==> src/rtl/pwm_ctrl_pkg.sv <==
// pwm_ctrl_pkg: shared types and default constants for the PWM decoder sequencer.
package pwm_ctrl_pkg;
    localparam int SYM_W             = 8;
    localparam int SAMPLE_W          = 16;
    localparam int SYMBOL_LEN_DEF    = 64;
    localparam int SETTLE_CYCLES_DEF = 2;
    localparam int ARM_TIMEOUT_DEF   = 1023;
    localparam logic signed [SAMPLE_W-1:0] REF_THRESH_DEF = 16'sd20;
    typedef enum logic [2:0] {IDLE, ARMED, COUNT, SETTLE, CAPTURE} state_t;
endpackage

==> src/rtl/pwm_decoder_ctrl_if.sv <==
// pwm_decoder_ctrl_if: decoded-symbol stream (sym_data/sym_last/sym_valid from the producer, sym_ready from the consumer).
interface pwm_decoder_ctrl_if;
    import pwm_ctrl_pkg::*;
    logic signed [SYM_W-1:0] sym_data;
    logic                    sym_last;
    logic                    sym_valid;
    logic                    sym_ready;
    modport master (output sym_data, sym_last, sym_valid, input sym_ready);
    modport slave  (input sym_data, sym_last, sym_valid, output sym_ready);
endinterface

==> src/rtl/pwm_decoder_ctrl_sym_fifo2.sv <==
// sym_fifo2: 2-entry first-word-fall-through FIFO; push/push_data/full on the write side, out_valid/out_data/out_ready on the read side; all outputs registered.
module sym_fifo2 (
    input  logic       clock,
    input  logic       reset,
    input  logic       push,
    input  logic [8:0] push_data,
    output logic       full,
    output logic       out_valid,
    output logic [8:0] out_data,
    input  logic       out_ready
);
    logic [8:0] r1;
    logic [1:0] cnt, cnt_nxt;
    logic       pop, push_ok, wr0, wr1, shift;
    always_comb begin
        pop     = out_valid && out_ready;
        push_ok = push && (!full || pop);
        cnt_nxt = cnt + {1'b0, push_ok} - {1'b0, pop};
        // out_data is the head entry; r1 holds the second entry when two are queued
        wr0     = push_ok && (cnt == 2'd0 || (cnt == 2'd1 && pop));
        wr1     = push_ok && (cnt == 2'd2 || (cnt == 2'd1 && !pop));
        shift   = pop && cnt == 2'd2;
    end
    always_ff @(posedge clock or posedge reset) begin
        if (reset) begin
            cnt       <= '0;
            full      <= 1'b0;
            out_valid <= 1'b0;
            out_data  <= '0;
            r1        <= '0;
        end else begin
            cnt       <= cnt_nxt;
            full      <= cnt_nxt == 2'd2;
            out_valid <= cnt_nxt != 2'd0;
            out_data  <= shift ? r1 : wr0 ? push_data : out_data;
            r1        <= wr1 ? push_data : r1;
        end
    end
endmodule

==> src/rtl/pwm_decoder_ctrl.sv <==
// pwm_decoder_ctrl: arms on ref_in, gates the decoder enable window per symbol, captures decoded_symbol and streams a frame out.
// Ports: clock/reset; start+frame_len request a frame; ref_in arms; enable_counter/decoded_symbol talk to the decoder;
// sym (master) carries symbols; busy/done/timeout/overflow report status.
module pwm_decoder_ctrl
    import pwm_ctrl_pkg::*;
#(
    parameter int SYMBOL_LEN    = SYMBOL_LEN_DEF,
    parameter int SETTLE_CYCLES = SETTLE_CYCLES_DEF,
    parameter logic signed [SAMPLE_W-1:0] REF_THRESH = REF_THRESH_DEF,
    parameter int ARM_TIMEOUT   = ARM_TIMEOUT_DEF
) (
    input  logic                       clock,
    input  logic                       reset,
    input  logic                       start,
    input  logic [7:0]                 frame_len,
    input  logic signed [SAMPLE_W-1:0] ref_in,
    output logic                       enable_counter,
    input  logic signed [SYM_W-1:0]    decoded_symbol,
    pwm_decoder_ctrl_if.master         sym,
    output logic                       busy,
    output logic                       done,
    output logic                       timeout,
    output logic                       overflow
);
    state_t      state, state_nxt;
    logic [15:0] cnt;
    logic [7:0]  idx, flen;
    logic        q, qual, arm_go, arm_end, sym_end, set_end, is_last, start_ok, push, full, pop;
    logic        en_d, busy_d, done_d, to_d;
    logic [8:0]  word;
    always_comb begin
        qual     = ref_in > REF_THRESH;
        arm_go   = qual && q;
        arm_end  = cnt == 16'(ARM_TIMEOUT - 1);
        sym_end  = cnt == 16'(SYMBOL_LEN - 1);
        set_end  = cnt == 16'(SETTLE_CYCLES - 1);
        is_last  = idx == flen - 8'd1;
        start_ok = state == IDLE && start && frame_len != 8'd0;
        push     = state == CAPTURE;
        pop      = sym.sym_valid && sym.sym_ready;
    end
    always_ff @(posedge clock or posedge reset) begin
        if (reset) state <= IDLE;
        else       state <= state_nxt;
    end
    always_comb begin
        state_nxt = state;
        case (state)
            IDLE:    state_nxt = start_ok ? ARMED : IDLE;
            ARMED:   state_nxt = arm_go ? COUNT : arm_end ? IDLE : ARMED;
            COUNT:   state_nxt = sym_end ? SETTLE : COUNT;
            SETTLE:  state_nxt = set_end ? CAPTURE : SETTLE;
            CAPTURE: state_nxt = is_last ? IDLE : COUNT;
            default: state_nxt = IDLE;
        endcase
    end
    // Output values are computed from the next state so the registered outputs line up with it
    always_comb begin
        en_d   = state_nxt == COUNT;
        busy_d = state_nxt != IDLE;
        done_d = (state == IDLE && start && frame_len == 8'd0) || (state == CAPTURE && is_last);
        to_d   = state == ARMED && !arm_go && arm_end;
    end
    always_ff @(posedge clock or posedge reset) begin
        if (reset) begin
            cnt            <= '0;
            q              <= 1'b0;
            idx            <= '0;
            flen           <= '0;
            enable_counter <= 1'b0;
            busy           <= 1'b0;
            done           <= 1'b0;
            timeout        <= 1'b0;
            overflow       <= 1'b0;
        end else begin
            // Per-state cycle counter restarts on every state change
            cnt            <= (state_nxt != state || state == IDLE) ? '0 : cnt + 16'd1;
            // First half of the two-sample arm debounce
            q              <= state == ARMED && qual;
            idx            <= start_ok ? '0 : push ? idx + 8'd1 : idx;
            flen           <= start_ok ? frame_len : flen;
            enable_counter <= en_d;
            busy           <= busy_d;
            done           <= done_d;
            timeout        <= to_d;
            overflow       <= start_ok ? 1'b0 : (push && full && !pop) ? 1'b1 : overflow;
        end
    end
    sym_fifo2 u_fifo (
        .clock     (clock),
        .reset     (reset),
        .push      (push),
        .push_data ({is_last, decoded_symbol}),
        .full      (full),
        .out_valid (sym.sym_valid),
        .out_data  (word),
        .out_ready (sym.sym_ready)
    );
    assign sym.sym_data = $signed(word[7:0]);
    assign sym.sym_last = word[8];
endmodule

==> src/flat_wrapper.sv <==
// flat-port wrapper written by rule: the top's interface ports become plain ports
module pwm_decoder_ctrl_flat import pwm_ctrl_pkg::*;
#(
    parameter int SYMBOL_LEN    = SYMBOL_LEN_DEF,
    parameter int SETTLE_CYCLES = SETTLE_CYCLES_DEF,
    parameter logic signed [SAMPLE_W-1:0] REF_THRESH = REF_THRESH_DEF,
    parameter int ARM_TIMEOUT   = ARM_TIMEOUT_DEF
)
  (clock, reset, start, frame_len, ref_in, enable_counter, decoded_symbol, busy, done, timeout, overflow, sym_sym_data, sym_sym_last, sym_sym_valid, sym_sym_ready);
  pwm_decoder_ctrl_if sym_i ();
  input  logic clock;
  input  logic reset;
  input  logic start;
  input  logic [7:0] frame_len;
  input  logic signed [SAMPLE_W-1:0] ref_in;
  output logic enable_counter;
  input  logic signed [SYM_W-1:0] decoded_symbol;
  output logic busy;
  output logic done;
  output logic timeout;
  output logic overflow;
  output wire logic [$bits(sym_i.sym_data)-1:0] sym_sym_data;
  output wire logic [$bits(sym_i.sym_last)-1:0] sym_sym_last;
  output wire logic [$bits(sym_i.sym_valid)-1:0] sym_sym_valid;
  input wire logic [$bits(sym_i.sym_ready)-1:0] sym_sym_ready;
  assign sym_sym_data = sym_i.sym_data;
  assign sym_sym_last = sym_i.sym_last;
  assign sym_sym_valid = sym_i.sym_valid;
  assign sym_i.sym_ready = sym_sym_ready;
  pwm_decoder_ctrl #(.SYMBOL_LEN(SYMBOL_LEN), .SETTLE_CYCLES(SETTLE_CYCLES), .REF_THRESH(REF_THRESH), .ARM_TIMEOUT(ARM_TIMEOUT)) u_core (.clock(clock), .reset(reset), .start(start), .frame_len(frame_len), .ref_in(ref_in), .enable_counter(enable_counter), .decoded_symbol(decoded_symbol), .sym(sym_i), .busy(busy), .done(done), .timeout(timeout), .overflow(overflow));
endmodule
==> config.mk <==
export PLATFORM = asap7
export DESIGN_NAME = pwm_decoder_ctrl_flat
export DESIGN_NICKNAME = d
export VERILOG_FILES = /design/src/rtl/pwm_ctrl_pkg.sv /design/src/rtl/pwm_decoder_ctrl_if.sv /design/src/rtl/pwm_decoder_ctrl_sym_fifo2.sv /design/src/rtl/pwm_decoder_ctrl.sv /design/src/flat_wrapper.sv
export SDC_FILE = /design/constraint.sdc
export NUM_CORES = 1
export LEC_CHECK = 0
export BUFFER_PORTS_ARGS = -buffer_cell BUFx2_ASAP7_75t_R
export CAP_MARGIN = 0
export CELL_PAD_IN_SITES_DETAIL_PLACEMENT = 1
export CELL_PAD_IN_SITES_GLOBAL_PLACEMENT = 1
export CORE_ASPECT_RATIO = 0.5
export CORE_MARGIN = 0.5
export CORE_UTILIZATION = 46
export CORNER = BC
export CTS_BUF_LIST = BUFx2_ASAP7_75t_R BUFx4_ASAP7_75t_R BUFx8_ASAP7_75t_R
export DETAILED_ROUTE_END_ITERATION = 8
export PLACE_DENSITY = 0.9
export SKIP_CTS_REPAIR_TIMING = 1
export SKIP_LAST_GASP = 1
export SYNTH_ARGS = -nofsm -noshare
export SYNTH_HDL_FRONTEND = slang
export SYNTH_SLANG_ARGS = --single-unit
==> constraint.sdc <==
# times in ps, capacitances in fF
create_clock -name clock -period 287 [get_ports clock]
set_input_delay 28.7 -clock clock [delete_from_list [all_inputs] [get_ports clock]]
set_output_delay 28.7 -clock clock [all_outputs]
set_load 5 [all_outputs]
Word level (Yosys, flattened, before mapping)
Index checks and enable logic that the tools add are counted.

Add/subtract/negate cells: 5. Order comparisons: 1. Equal/unequal tests: 13. Multiplexer cells: 14. Reduce and logical (&&, ||, !) cells: 34.

Operator list (number): 9-bit 2-to-1 mux (2); 1-bit logical AND (17); 16-bit by 1-bit adder with 16-bit output, second input constant (1); 16-bit by 1-bit == test with 1-bit output, second input constant (1); 16-bit by 10-bit == test with 1-bit output, second input constant (1); 16-bit by 6-bit == test with 1-bit output, second input constant (1); 16-bit by 6-bit greater-than comparator with 1-bit output, second input constant (1); 16-bit 2-to-1 mux (1); 8-bit 2-to-1 mux (2); 3-bit case mux with 5 select lines (1); 3-bit by 2-bit == test with 1-bit output, second input constant (3); 8-bit by 1-bit adder with 8-bit output, second input constant (1); 8-bit == test (1); 8-bit logical NOT (1); 2-bit nonzero test (4); 8-bit nonzero test (1); 8-bit by 1-bit subtractor with 8-bit output, second input constant (1); 3-bit 2-to-1 mux (2); 1-bit logical OR (5); 1-bit 2-to-1 mux (5); 2-bit == test, second input constant (2); 3-bit by 1-bit == test with 1-bit output, second input constant (1); 3-bit == test, second input constant (1); 1-bit logical NOT (3); 8 further kinds (8).

Register bits after elaboration: 63. Input bits: 36.

Longest topological paths before layout
Gate-level depths: netlist (run 1).

Depth after elaboration: 8. Mapped depth: 8. Mapped depth without buffers: 7.

Hierarchy
A second synthesis (run 1) with hierarchy kept.

Cell total of the unflattened synthesis: 362. Area, all modules: 52.998 um2.

By module, submodules not included: pwm_decoder_ctrl (times used 1, cells an instance 226, area each 33.665 um2, seq. area each 15.542 um2); sym_fifo2 (times used 1, cells an instance 136, area each 19.333 um2, seq. area each 8.340 um2).

Worst setup path before layout (run 1)
OpenSTA, ideal clock, no wires.

Path type: reg-to-reg. Start point: register u_core.cnt[1]. End point: register u_core.cnt[15]. Setup time: 14.9 ps. Arrival: 217.6 ps. Slack: 54.5 ps. Stages on the path, launching flop included: 7. Path buffers: 0. Cell sequence: DFFASRHQNx1 -> OR4x1 -> OR5x1 -> OR3x1 -> NOR2x1 -> XNOR2x2 -> AND3x1.

Cells in the longest elaborated chain, start to end: 7. Elaborated cells between the ends (all ways): 12. Classes of those cells: add/sub: 1; eq/ne: 4; mux: 6; reduce/logical: 1.

Ends and longest elaborated chain: start: declaration (line pwm_decoder_ctrl.sv:26) `logic [15:0] cnt;`; start signal: assignment (line pwm_decoder_ctrl.sv:77) `cnt <= (state_nxt != state || state == IDLE) ? '0 : cnt + 16'd1;`; 16-bit by 10-bit == test with 1-bit output (line pwm_decoder_ctrl.sv:34) `arm_end = cnt == 16'(ARM_TIMEOUT - 1);`; 1-bit 2-to-1 mux (line pwm_decoder_ctrl.sv:50) `ARMED: state_nxt = arm_go ? COUNT : arm_end ? IDLE : ARMED;`; 3-bit 2-to-1 mux (line pwm_decoder_ctrl.sv:50); 3-bit case mux with 5 select lines (line pwm_decoder_ctrl.sv:48) `case (state)`; 3-bit != test (line pwm_decoder_ctrl.sv:77); 1-bit logical OR (line pwm_decoder_ctrl.sv:77); 16-bit 2-to-1 mux (*) (line pwm_decoder_ctrl.sv:77).

Every way passes the cells marked *; elsewhere a longest branch is shown, timed or not. A chain may end at the register's enable or synchronous reset.

Worst setup path after layout (run 1)
Start point: register u_core.cnt[1]. End point: register u_core.cnt[11].

Same word-level chain as after synthesis.

==> impl_metrics.csv, run 1 <==
group,metric,value,unit
run_status,outcome,"finished, final reports clean",
floorplanning,io_pins,51,
synthesis,synth_async_sr_flop_share,1.00,
synthesis,synth_warnings,1,
global_routing,grt_usage,0.0896,
critical_path,crit_path_end_kind,"register",
placed_design,place_congestion,0.559,
timing,hold_violations,0,
critical_path,rr_endpoint,"u_core.cnt[11]",
timing,rsz0062_at_grt,"false",
drt,first_pass_iters,3,
critical_path,cp_top_family,"simple AND/OR/NAND/NOR gates",
synthesis,synth_top_area_share,0.486,
pwr,power_density,20000,nW/µm²
floorplanning,die_h,8.31,µm
drt,wl_m3,483,µm
final_layout,final_common_cell,"BUFx2",
clocking,cts-buffers-inserted,9,
floorplanning,dieWidth,15.6,µm
global_routing,grt_pass1_wl,1470,µm
critical_path,startpoint,"u_core.cnt[1]",
final_layout,final_cell_mix,"BUFx2, DFFASRHQNx1, TIEHIx1, INVx1, NAND2x1",
final_layout,area_growth,20.2,%
drt,drc_errors,0,
drt,wl_m2,355,µm
critical_path,start_kind,"register",
final_layout,utilization,0.578,
critical_path,crit_end,"u_core.cnt[11]",
timing,fin_worst_skew,2.82,ps
critical_path,r2r_start,"u_core.cnt[1]",
critical_path,cp_cell_sequence,"OR5x1 > NOR2x1 > AO32x1 > AOI221x1 > XNOR2x2 > AND4x2",
synthesis,syn_avg_cell_area,0.150,µm²
drt,via_per_inst,6.89,
floorplanning,die-area,130,µm²
timing,tightest_slew,173,ps
synthesis,netlist_area,49.2,µm²
floorplanning,rows,26,
min_path,hold_path_class,"primary input to register",
clocking,clock_latency,46,ps
floorplanning,core,102,µm²
clocking,root_buffer,"BUFx4",
drt,vias,3539,
global_routing,grt_max_degree,64,
final_layout,final_nets,494,
drt,postRouteAntennaNets,0,
timing,period_minus_slack,248,ps
timing,finalSetupTns,0,ps
pwr,power.leakage,30.4,nW
critical_path,slowest_stage,"DFFASRHQNx1",
critical_path,cp_slowest_stage_delay,59,ps
final_layout,drive_gt1_frac,0.361,
timing,setup_violations,0,
final_layout,antenna_cells,0,
critical_path,ff2ff_setup_slack,39,ps
clocking,clockBufferDepth,2,
critical_path,worstPathMaxFanout,16,
drt,wl_per_cell,1.83,µm
timing,maxSlewHeadroom,0.460,
synthesis,syn_inst,327,
synthesis,ys_top_cells_by_area,"DFFASRHQNx1, NAND2x1, OA21x2",
synthesis,synth_area_leader_cell,"DFFASRHQNx1",
critical_path,critPathBufInv,0,
timing,fin_crit_sh,0.864,
placed_design,hpwl,644,µm
drt,highest_layer,"M5",
placed_design,dp_cells,482,
global_routing,grt_pass1_vias,3324,
synthesis,ys_dominant_reg_cell,"DFFASRHQNx1",
final_layout,stdcell_count,514,
critical_path,crit_type,"register to register",
placed_design,numPortBuffers,50,
global_routing,grt_overflow,0,
critical_path,r2r_cells,6,
drt,m4WireLength,66,µm
timing,fmax,4.03,GHz
critical_path,arrival,280,ps
pwr,vdd_drop_max,0.00478,V
clocking,htreeDepth,3,
critical_path,cp_num_cells,6,
synthesis,postSynthRegisterBits,63,
timing,drv_slew,0,
run,maxCapViolCount,0,
synthesis,ys_seq_area_frac,0.486,
synthesis,ys_types,31,
drt,wirelength,943,µm
clocking,cts_tree,"built",
drt,drt_iter0_markers,97,
critical_path,worstPathRequired,319,ps
clocking,cts_sinks,63,
clocking,path_clk_slew,15,ps
floorplanning,start_util,0.480,
==> report_power, final <==
group	internal, W	switching, W
clock network	0.000111	0.000119
logic	0.000237	0.000268
registers	0.000364	0.0000809
total	0.000712	0.000468
==> how the worst min path moves through the flow <==
stage                                         start                         to  slack [ps]  cells after the start
final                                         start                u_core.done           8                      4
after global routing                          start                u_core.done           6                      4
after CTS                              frame_len[4]             u_core.flen[4]          -4                      2
after detailed placement  u_core.u_fifo.out_data[5]  u_core.u_fifo.out_data[5]          40                      1
after global placement    u_core.u_fifo.out_data[6]  u_core.u_fifo.out_data[6]          39                      1
after floorplan                          ref_in[15]                   u_core.q          31                      2
==> synth_stat cells (10+ instances only) <==
master / number
AND2x2: 12
AND3x1: 20
AO32x1: 10
AOI21x1: 11
BUFx2: 10
DFFASRHQNx1: 63
INVx1: 39
NAND2x1: 28
OA21x2: 23
OR3x1: 11
OR4x1: 13
XNOR2x2: 12
==> per-layer routing <==
metal  up-vias  GRT usage
M2        1993      0.198
M6           0          0
M5           0     0.0317
M4          48     0.0325
M1        1331          -
M7           -          0
M3         167      0.177
==> per-stage QoR <==
step | power (W) | instance area (µm²) | setup slack (ps) | hold WS, ps
after floorplan | 0.000900 | 51.9 | 54.5 | 31.1
after global placement | 0.000942 | 56.4 | 42.7 | 39.0
after detailed placement | 0.000948 | 56.4 | 40.9 | 39.6
after CTS | 0.00118 | 57.9 | 40.7 | -4.22
after global routing | 0.00122 | 59.1 | 33.2 | 5.78
final | 0.00118 | 59.1 | 39.0 | 7.73
==> cell type report <==
cell class | instances | area, µm²
repair buffers | 70 | 5.15
flip-flops and latches | 63 | 23.9
multi-input cells | 212 | 22.6
inverters | 39 | 1.72
tie cells | 63 | 2.76
clock buffers | 11 | 1.27
clock inverters | 4 | 0.248
fillers | 729 | 43.2
well taps | 52 | 1.52
==> worst min-delay path, delay by kind of cell <==
family	cells	cell delay, ps
compound gates	1	6
simple gates	1	14
buf+inv	2	17
==> state kept, by name (all words and copies together) (netlist names), 2 cells and up <==
signal / cells
u_core.flen: 8
u_core.idx: 8
u_core.state: 3
u_core.u_fifo.r1: 9
u_core.cnt: 16
u_core.u_fifo.cnt: 2
u_core.u_fifo.out_data: 9
==> kinds of logic (layout without fill, tap and decap cells) <==
kind of cell              after synthesis  after routing  share of synthesized area
AOI/OAI and AO/OA                      67             67                      0.154
and+or+nand+nor                       125            125                      0.240
DFF                                    63             63                      0.486
xor gates and xnor gates               20             20                     0.0652
other                                   1             63                   0.000889
buffers and inverters                  51            124                     0.0543
(Power assumes the default switching activity.)
==> run 2, diff against run 1 <==
--- a/config.mk
+++ b/config.mk
@@ -5,6 +5,7 @@
 export SDC_FILE = /design/constraint.sdc
 export NUM_CORES = 1
 export LEC_CHECK = 0
+export ABC_AREA = 1
 export BUFFER_PORTS_ARGS = -buffer_cell BUFx2_ASAP7_75t_R
 export CAP_MARGIN = 0
 export CELL_PAD_IN_SITES_DETAIL_PLACEMENT = 1
@@ -20,4 +21,6 @@
 export SKIP_LAST_GASP = 1
 export SYNTH_ARGS = -nofsm -noshare
 export SYNTH_HDL_FRONTEND = slang
+export SYNTH_HIERARCHICAL = 1
+export SYNTH_MINIMUM_KEEP_SIZE = 0
 export SYNTH_SLANG_ARGS = --single-unit
==> impl_metrics.csv, run 2 <==
group,metric,value,unit
run_status,outcome,"finished, final reports clean",
synthesis,netlist_area,60.0,µm²
clocking,path_clk_slew,18,ps
synthesis,postSynthRegisterBits,63,
synthesis,synth_async_sr_flop_share,1.00,
final_layout,final_common_cell,"INVx1",
global_routing,busiest_layer,"M2",
placed_design,numPortBuffers,50,
pwr,clock_power_share,0.261,
drt,first_pass_iters,4,
synthesis,ys_dominant_reg_cell,"DFFASRHQNx1",
synthesis,ys_types,32,
synthesis,syn_avg_cell_area,0.132,µm²
pwr,power.leakage,36.9,nW
floorplanning,die_h,9.08,µm
final_layout,top_regs,"u_core/cnt (16), u_core/u_fifo/out_data (9), u_core/u_fifo/r1 (9)",
pwr,seq_power_share,0.360,
timing,hold_violations,0,
min_path,hold_path_class,"primary input to register",
timing,tightest_slew,140,ps
final_layout,regMostFlops,"u_core/cnt",
global_routing,grt_pass1_wl,1690,µm
synthesis,ys_top_cells_by_area,"DFFASRHQNx1, NAND2x1, OAI21x1",
run,maxCapViolCount,0,
drt,vias,3930,
final_layout,largest_reg_flops,16,
critical_path,worstPathRequired,320,ps
clocking,root_buffer,"BUFx4",
final_layout,multi_input_area,30.8,µm²
synthesis,synth_warnings,34,
clocking,cts-buffers-inserted,9,
synthesis,synth_most_common_cell,"INVx1",
global_routing,use_m4,0.0325,
timing,fin_worst_skew,3.04,ps
final_layout,final_nets,622,
critical_path,arrival,280,ps
drt,via_per_inst,6.06,
pwr,intPower,0.000476,W
final_layout,fillers,950,
clocking,clockBufferDepth,2,
timing,fin_crit_sh,0.863,
timing,finalSetupTns,0,ps
clocking,htreeDepth,3,
final_layout,final_area,69.9,µm²
critical_path,crit_path_end_kind,"register",
global_routing,grt_max_degree,24,
global_routing,grt_pass1_vias,3793,
clocking,cts_tree,"built",
synthesis,syn_inst,454,
placed_design,hpwl,785,µm
timing,maxSlewHeadroom,0.562,
global_routing,use_m3,0.171,
floorplanning,io_pins,51,
final_layout,final_cell_mix,"INVx1, NAND2x1, BUFx2, DFFASRHQNx1, TIEHIx1",
final_layout,regArea,23.9,µm²
drt,wirelength,1030,µm
floorplanning,rows,29,
placed_design,place_congestion,0.543,
final_layout,area_growth,16.5,%
timing,drv_slew,0,
floorplanning,die-area,156,µm²
placed_design,place_area,67.2,µm²
critical_path,worstPathMaxFanout,16,
pwr,power_density,12400,nW/µm²
critical_path,start_kind,"register",
synthesis,synth_top_area_share,0.398,
synthesis,synth_commonest_cells,"INVx1, NAND2x1, DFFASRHQNx1, NOR2x1, OAI21x1",
synthesis,synth_area_leader_cell,"DFFASRHQNx1",
floorplanning,dieWidth,17.2,µm
synthesis,ys_seq_area_frac,0.398,
critical_path,crit_type,"register to register",
pwr,p_switching,0.000389,W
timing,setup_violations,0,
global_routing,m2_usage,0.193,
floorplanning,core,126,µm²
drt,wl_per_cell,1.58,µm
timing,rsz0062_at_grt,"false",
drt,postRouteAntennaNets,0,
timing,period_minus_slack,248,ps
global_routing,grt_usage,0.0852,
pwr,vdd_drop_max,0.00651,V
clocking,cts_sinks,63,
timing,fmax,4.04,GHz
pwr,netSwitchingFraction,0.450,
drt,drc_errors,0,
floorplanning,start_util,0.476,
final_layout,antenna_cells,0,
global_routing,grt_overflow,0,
pwr,pwr-share-comb,0.378,
drt,drt_iter0_markers,84,
clocking,clock_latency,47,ps
final_layout,drive_gt1_frac,0.264,
-- run 2: cell types whose count changed after synthesis, sizes merged, moves of 10 or more --
cell	change
OR3	-12
INV	+46
OR4	-11
AO32	-10
OA21	-18
NAND2	+52
NOR2	+50
OAI21	+37
AO21	+11
AND4	-14
-- run 2: per-stage QoR --
stage                     std cells  utilization  hold slack, ps  total power [W]  worst slack [ps]
after global routing            649        0.555            2.40         0.000898              32.6
after CTS                       633        0.545           -8.77         0.000866              42.5
after floorplan                 515            -            29.3         0.000592              55.5
after detailed placement        617        0.534            44.1         0.000643              46.0
after global placement          617        0.534            43.8         0.000638              49.8
final                           649        0.555            5.06         0.000865              39.2
-- run 2: final cells by class --
cell class                      instances  share of cell area
Sequential cell                        63               0.342
Multi-Input combinational cell        292               0.441
Timing Repair Buffer                   72              0.0772
Clock buffer                            9              0.0131
Clock inverter                          7             0.00834
Tie cell                               63              0.0394
Inverter                               85              0.0553
Tap cell                               58              0.0242
-- run 2: path summary, 6_finish.rpt --
path | start | to | slack (ps) | cells after the start
setup reg to reg | u_core/state[0] | u_core/cnt[4] | 39 | 9
setup / recovery | u_core/state[0] | u_core/cnt[4] | 39 | 9
max in group asynchronous | reset | u_core/flen[2] | 201 | 3
hold / removal | decoded_symbol[2] | u_core/u_fifo/r1[2] | 5 | 4
min in group asynchronous | reset | u_core/state[1] | 9 | 2
hold reg to reg | u_core/u_fifo/out_data[2] | u_core/u_fifo/out_data[2] | 49 | 3
-- run 2: worst max-delay path, cell delays in order (launching register included) --
cell and delay (ps):
DFFASRHQNx1 63, AND2x4 20, AND3x2 22, OAI21x1 30
OAI21x1 20, NOR2x2 10, OAI21x1 11, OAI21x1 11
BUFx6f 23, NOR2x1 13
-- run 2: cell families (layout without fill, tap and decap cells) --
kind of cell              Yosys count  count (layout)  share of synthesized area
AOI/OAI and AO/OA                  84              84                      0.154
xor gates and xnor gates           17              17                     0.0454
buffers and inverters              97             173                     0.0872
and+or+nand+nor                   191             191                      0.314
DFF                                63              63                      0.398
other                               2              63                    0.00146
-- run 2: layer usage --
layer | vias to the layer above | routed length, µm
M2 | 2158 | 419
M5 | 0 | 23
M6 | 0 | 0
M1 | 1594 | -
M4 | 40 | 69
M3 | 138 | 514
M7 | - | 0
-- run 2: power groups by stage --
stage | Clock, W | Sequential (W) | Combinational (W)
4_1_cts | 0.000229 | 0.000312 | 0.000325
2_1_floorplan | 0 | 0.000309 | 0.000283
5_1_grt | 0.000239 | 0.000313 | 0.000346
6_report | 0.000226 | 0.000312 | 0.000327
3_3_place_gp | 0 | 0.000318 | 0.000320
3_5_place_dp | 0 | 0.000319 | 0.000324
==> run 3, diff against run 2 <==
--- a/config.mk
+++ b/config.mk
@@ -10,13 +10,12 @@
 export CAP_MARGIN = 0
 export CELL_PAD_IN_SITES_DETAIL_PLACEMENT = 1
 export CELL_PAD_IN_SITES_GLOBAL_PLACEMENT = 1
-export CORE_ASPECT_RATIO = 0.5
 export CORE_MARGIN = 0.5
-export CORE_UTILIZATION = 46
+export CORE_UTILIZATION = 48
 export CORNER = BC
 export CTS_BUF_LIST = BUFx2_ASAP7_75t_R BUFx4_ASAP7_75t_R BUFx8_ASAP7_75t_R
 export DETAILED_ROUTE_END_ITERATION = 8
-export PLACE_DENSITY = 0.9
+export PLACE_DENSITY = 0.93
 export SKIP_CTS_REPAIR_TIMING = 1
 export SKIP_LAST_GASP = 1
 export SYNTH_ARGS = -nofsm -noshare
==> impl_metrics.csv, run 3 (synthesis gave the netlist of run 2 again) <==
group,metric,value,unit
min_path,hold_path_class,"primary input to asynchronous set/reset pin",
floorplanning,io_pins,51,
floorplanning,die-area,148,µm²
placed_design,numPortBuffers,50,
floorplanning,rows,41,
pwr,power_density,12300,nW/µm²
final_layout,area_growth,17.9,%
drt,drt_iter0_markers,51,
timing,drv_slew,0,
global_routing,grt_overflow,0,
drt,via_per_inst,5.89,
drt,vias,3978,
floorplanning,die_h,12.2,µm
critical_path,arrival,288,ps
clocking,root_buffer,"BUFx4",
drt,wirelength,1050,µm
final_layout,top_regs,"u_core/cnt (16), u_core/u_fifo/out_data (9), u_core/u_fifo/r1 (9)",
clocking,clockBufferDepth,2,
critical_path,start_kind,"register",
placed_design,place_congestion,0.529,
clocking,cts-buffers-inserted,9,
clocking,cts_sinks,63,
drt,drc_errors,0,
global_routing,grt_usage,0.0928,
final_layout,largest_reg_flops,16,
drt,first_pass_iters,4,
pwr,vdd_drop_max,0.00723,V
floorplanning,start_util,0.487,
critical_path,worstPathMaxFanout,9,
pwr,power.leakage,37.2,nW
timing,tightest_slew,141,ps
final_layout,antenna_cells,0,
run,maxCapViolCount,0,
final_layout,regMostFlops,"u_core/cnt",
timing,maxSlewHeadroom,0.560,
drt,wl_per_cell,1.56,µm
final_layout,drive_gt1_frac,0.266,
final_layout,final_nets,624,
timing,rsz0062_at_grt,"false",
critical_path,ff2ff_setup_slack,42,ps
critical_path,worstPathRequired,329,ps
critical_path,slowest_stage,"DFFASRHQNx1",
critical_path,cp_cell_sequence,"NOR2x2 > NAND2x2 > NOR2x2 > NAND2x2 > OAI21x1 > NOR2x2 > OAI21x1 > OAI21x1 > BUFx6f > NOR2x1",
timing,hold_violations,0,
final_layout,utilization,0.575,
timing,fin_worst_skew,2.86,ps
timing,period_minus_slack,245,ps
global_routing,grt_pass1_vias,4042,
critical_path,startpoint,"u_core/cnt[0]",
timing,finalSetupTns,0,ps
critical_path,cp_slowest_stage_delay,63,ps
timing,setup_violations,0,
drt,wl_m2,389,µm
final_layout,final_common_cell,"INVx1",
placed_design,hpwl,814,µm
critical_path,r2r_start,"u_core/cnt[0]",
critical_path,crit_path_end_kind,"register",
timing,fmax,4.07,GHz
drt,wl_m3,580,µm
drt,postRouteAntennaNets,0,
clocking,cts_tree,"built",
final_layout,final_cell_mix,"INVx1, NAND2x1, BUFx2, DFFASRHQNx1, TIEHIx1",
critical_path,crit_type,"register to register",
clocking,path_clk_slew,18,ps
clocking,clock_latency,47,ps
timing,fin_crit_sh,0.855,
global_routing,grt_pass1_wl,1770,µm
global_routing,grt_max_degree,42,
run_status,outcome,"finished, final reports clean",
drt,m4WireLength,50,µm
clocking,htreeDepth,3,
floorplanning,core,123,µm²
floorplanning,dieWidth,12.2,µm
run 3: cell count changes in the layout (fill, tap and decap cells not counted), sizes merged:
cell,delta
BUF,+2
run 3: critical path: cells and delay by family (launching register included):
kind	cells	cell delay (ps)
compound gates	3	63
buf+inv	1	28
flops	1	63
simple gates	6	82
run 3: per-layer routing:
metal	share of wire	GRT usage	up-vias
M1	-	-	1598
M5	0.031	0.0303	0
M7	0	0	-
M2	0.37	0.196	2204
M6	0	0	0
M4	0.047	0.0233	52
M3	0.55	0.203	124
run 3: final timing paths:
kind	endpoint	cells after the start
max	u_core/cnt[3]	10
min	u_core/cnt[10]	3
max reg2reg	u_core/cnt[3]	10
min reg2reg	u_core/u_fifo/out_data[4]	3
max in group asynchronous	u_core/u_fifo/out_data[8]	2
min in group clock	u_core/u_fifo/r1[0]	4
run 3: cell type report:
class | instances | area, µm²
fill | 948 | 52.4
multi-input combinational | 292 | 30.8
timing repair buffer | 74 | 5.57
sequential | 63 | 23.9
tap | 82 | 2.39
tie | 63 | 2.76
clock buffer | 9 | 0.919
inverter | 85 | 3.86
clock inverter | 7 | 0.583
run 3: stage by stage:
stage	worst slack [ps]	hold slack, ps	instances	power [W]	instance area (µm²)
2_1_floorplan	55.5	29.3	515	0.000592	62.7
4_1_cts	42.1	-7.58	659	0.000870	69.6
3_3_place_gp	51.5	43.9	643	0.000638	68.1
6_report	41.5	5.19	675	0.000871	70.8
5_1_grt	30.7	3.21	675	0.000904	70.8
3_5_place_dp	45.3	44.3	643	0.000644	68.1
run 3: where the power goes:
| group | internal, W | switching (W) |
|---|---|---|
| Clock | 0.0000893 | 0.000139 |
| Sequential | 0.000283 | 0.0000287 |
| Combinational | 0.000104 | 0.000226 |
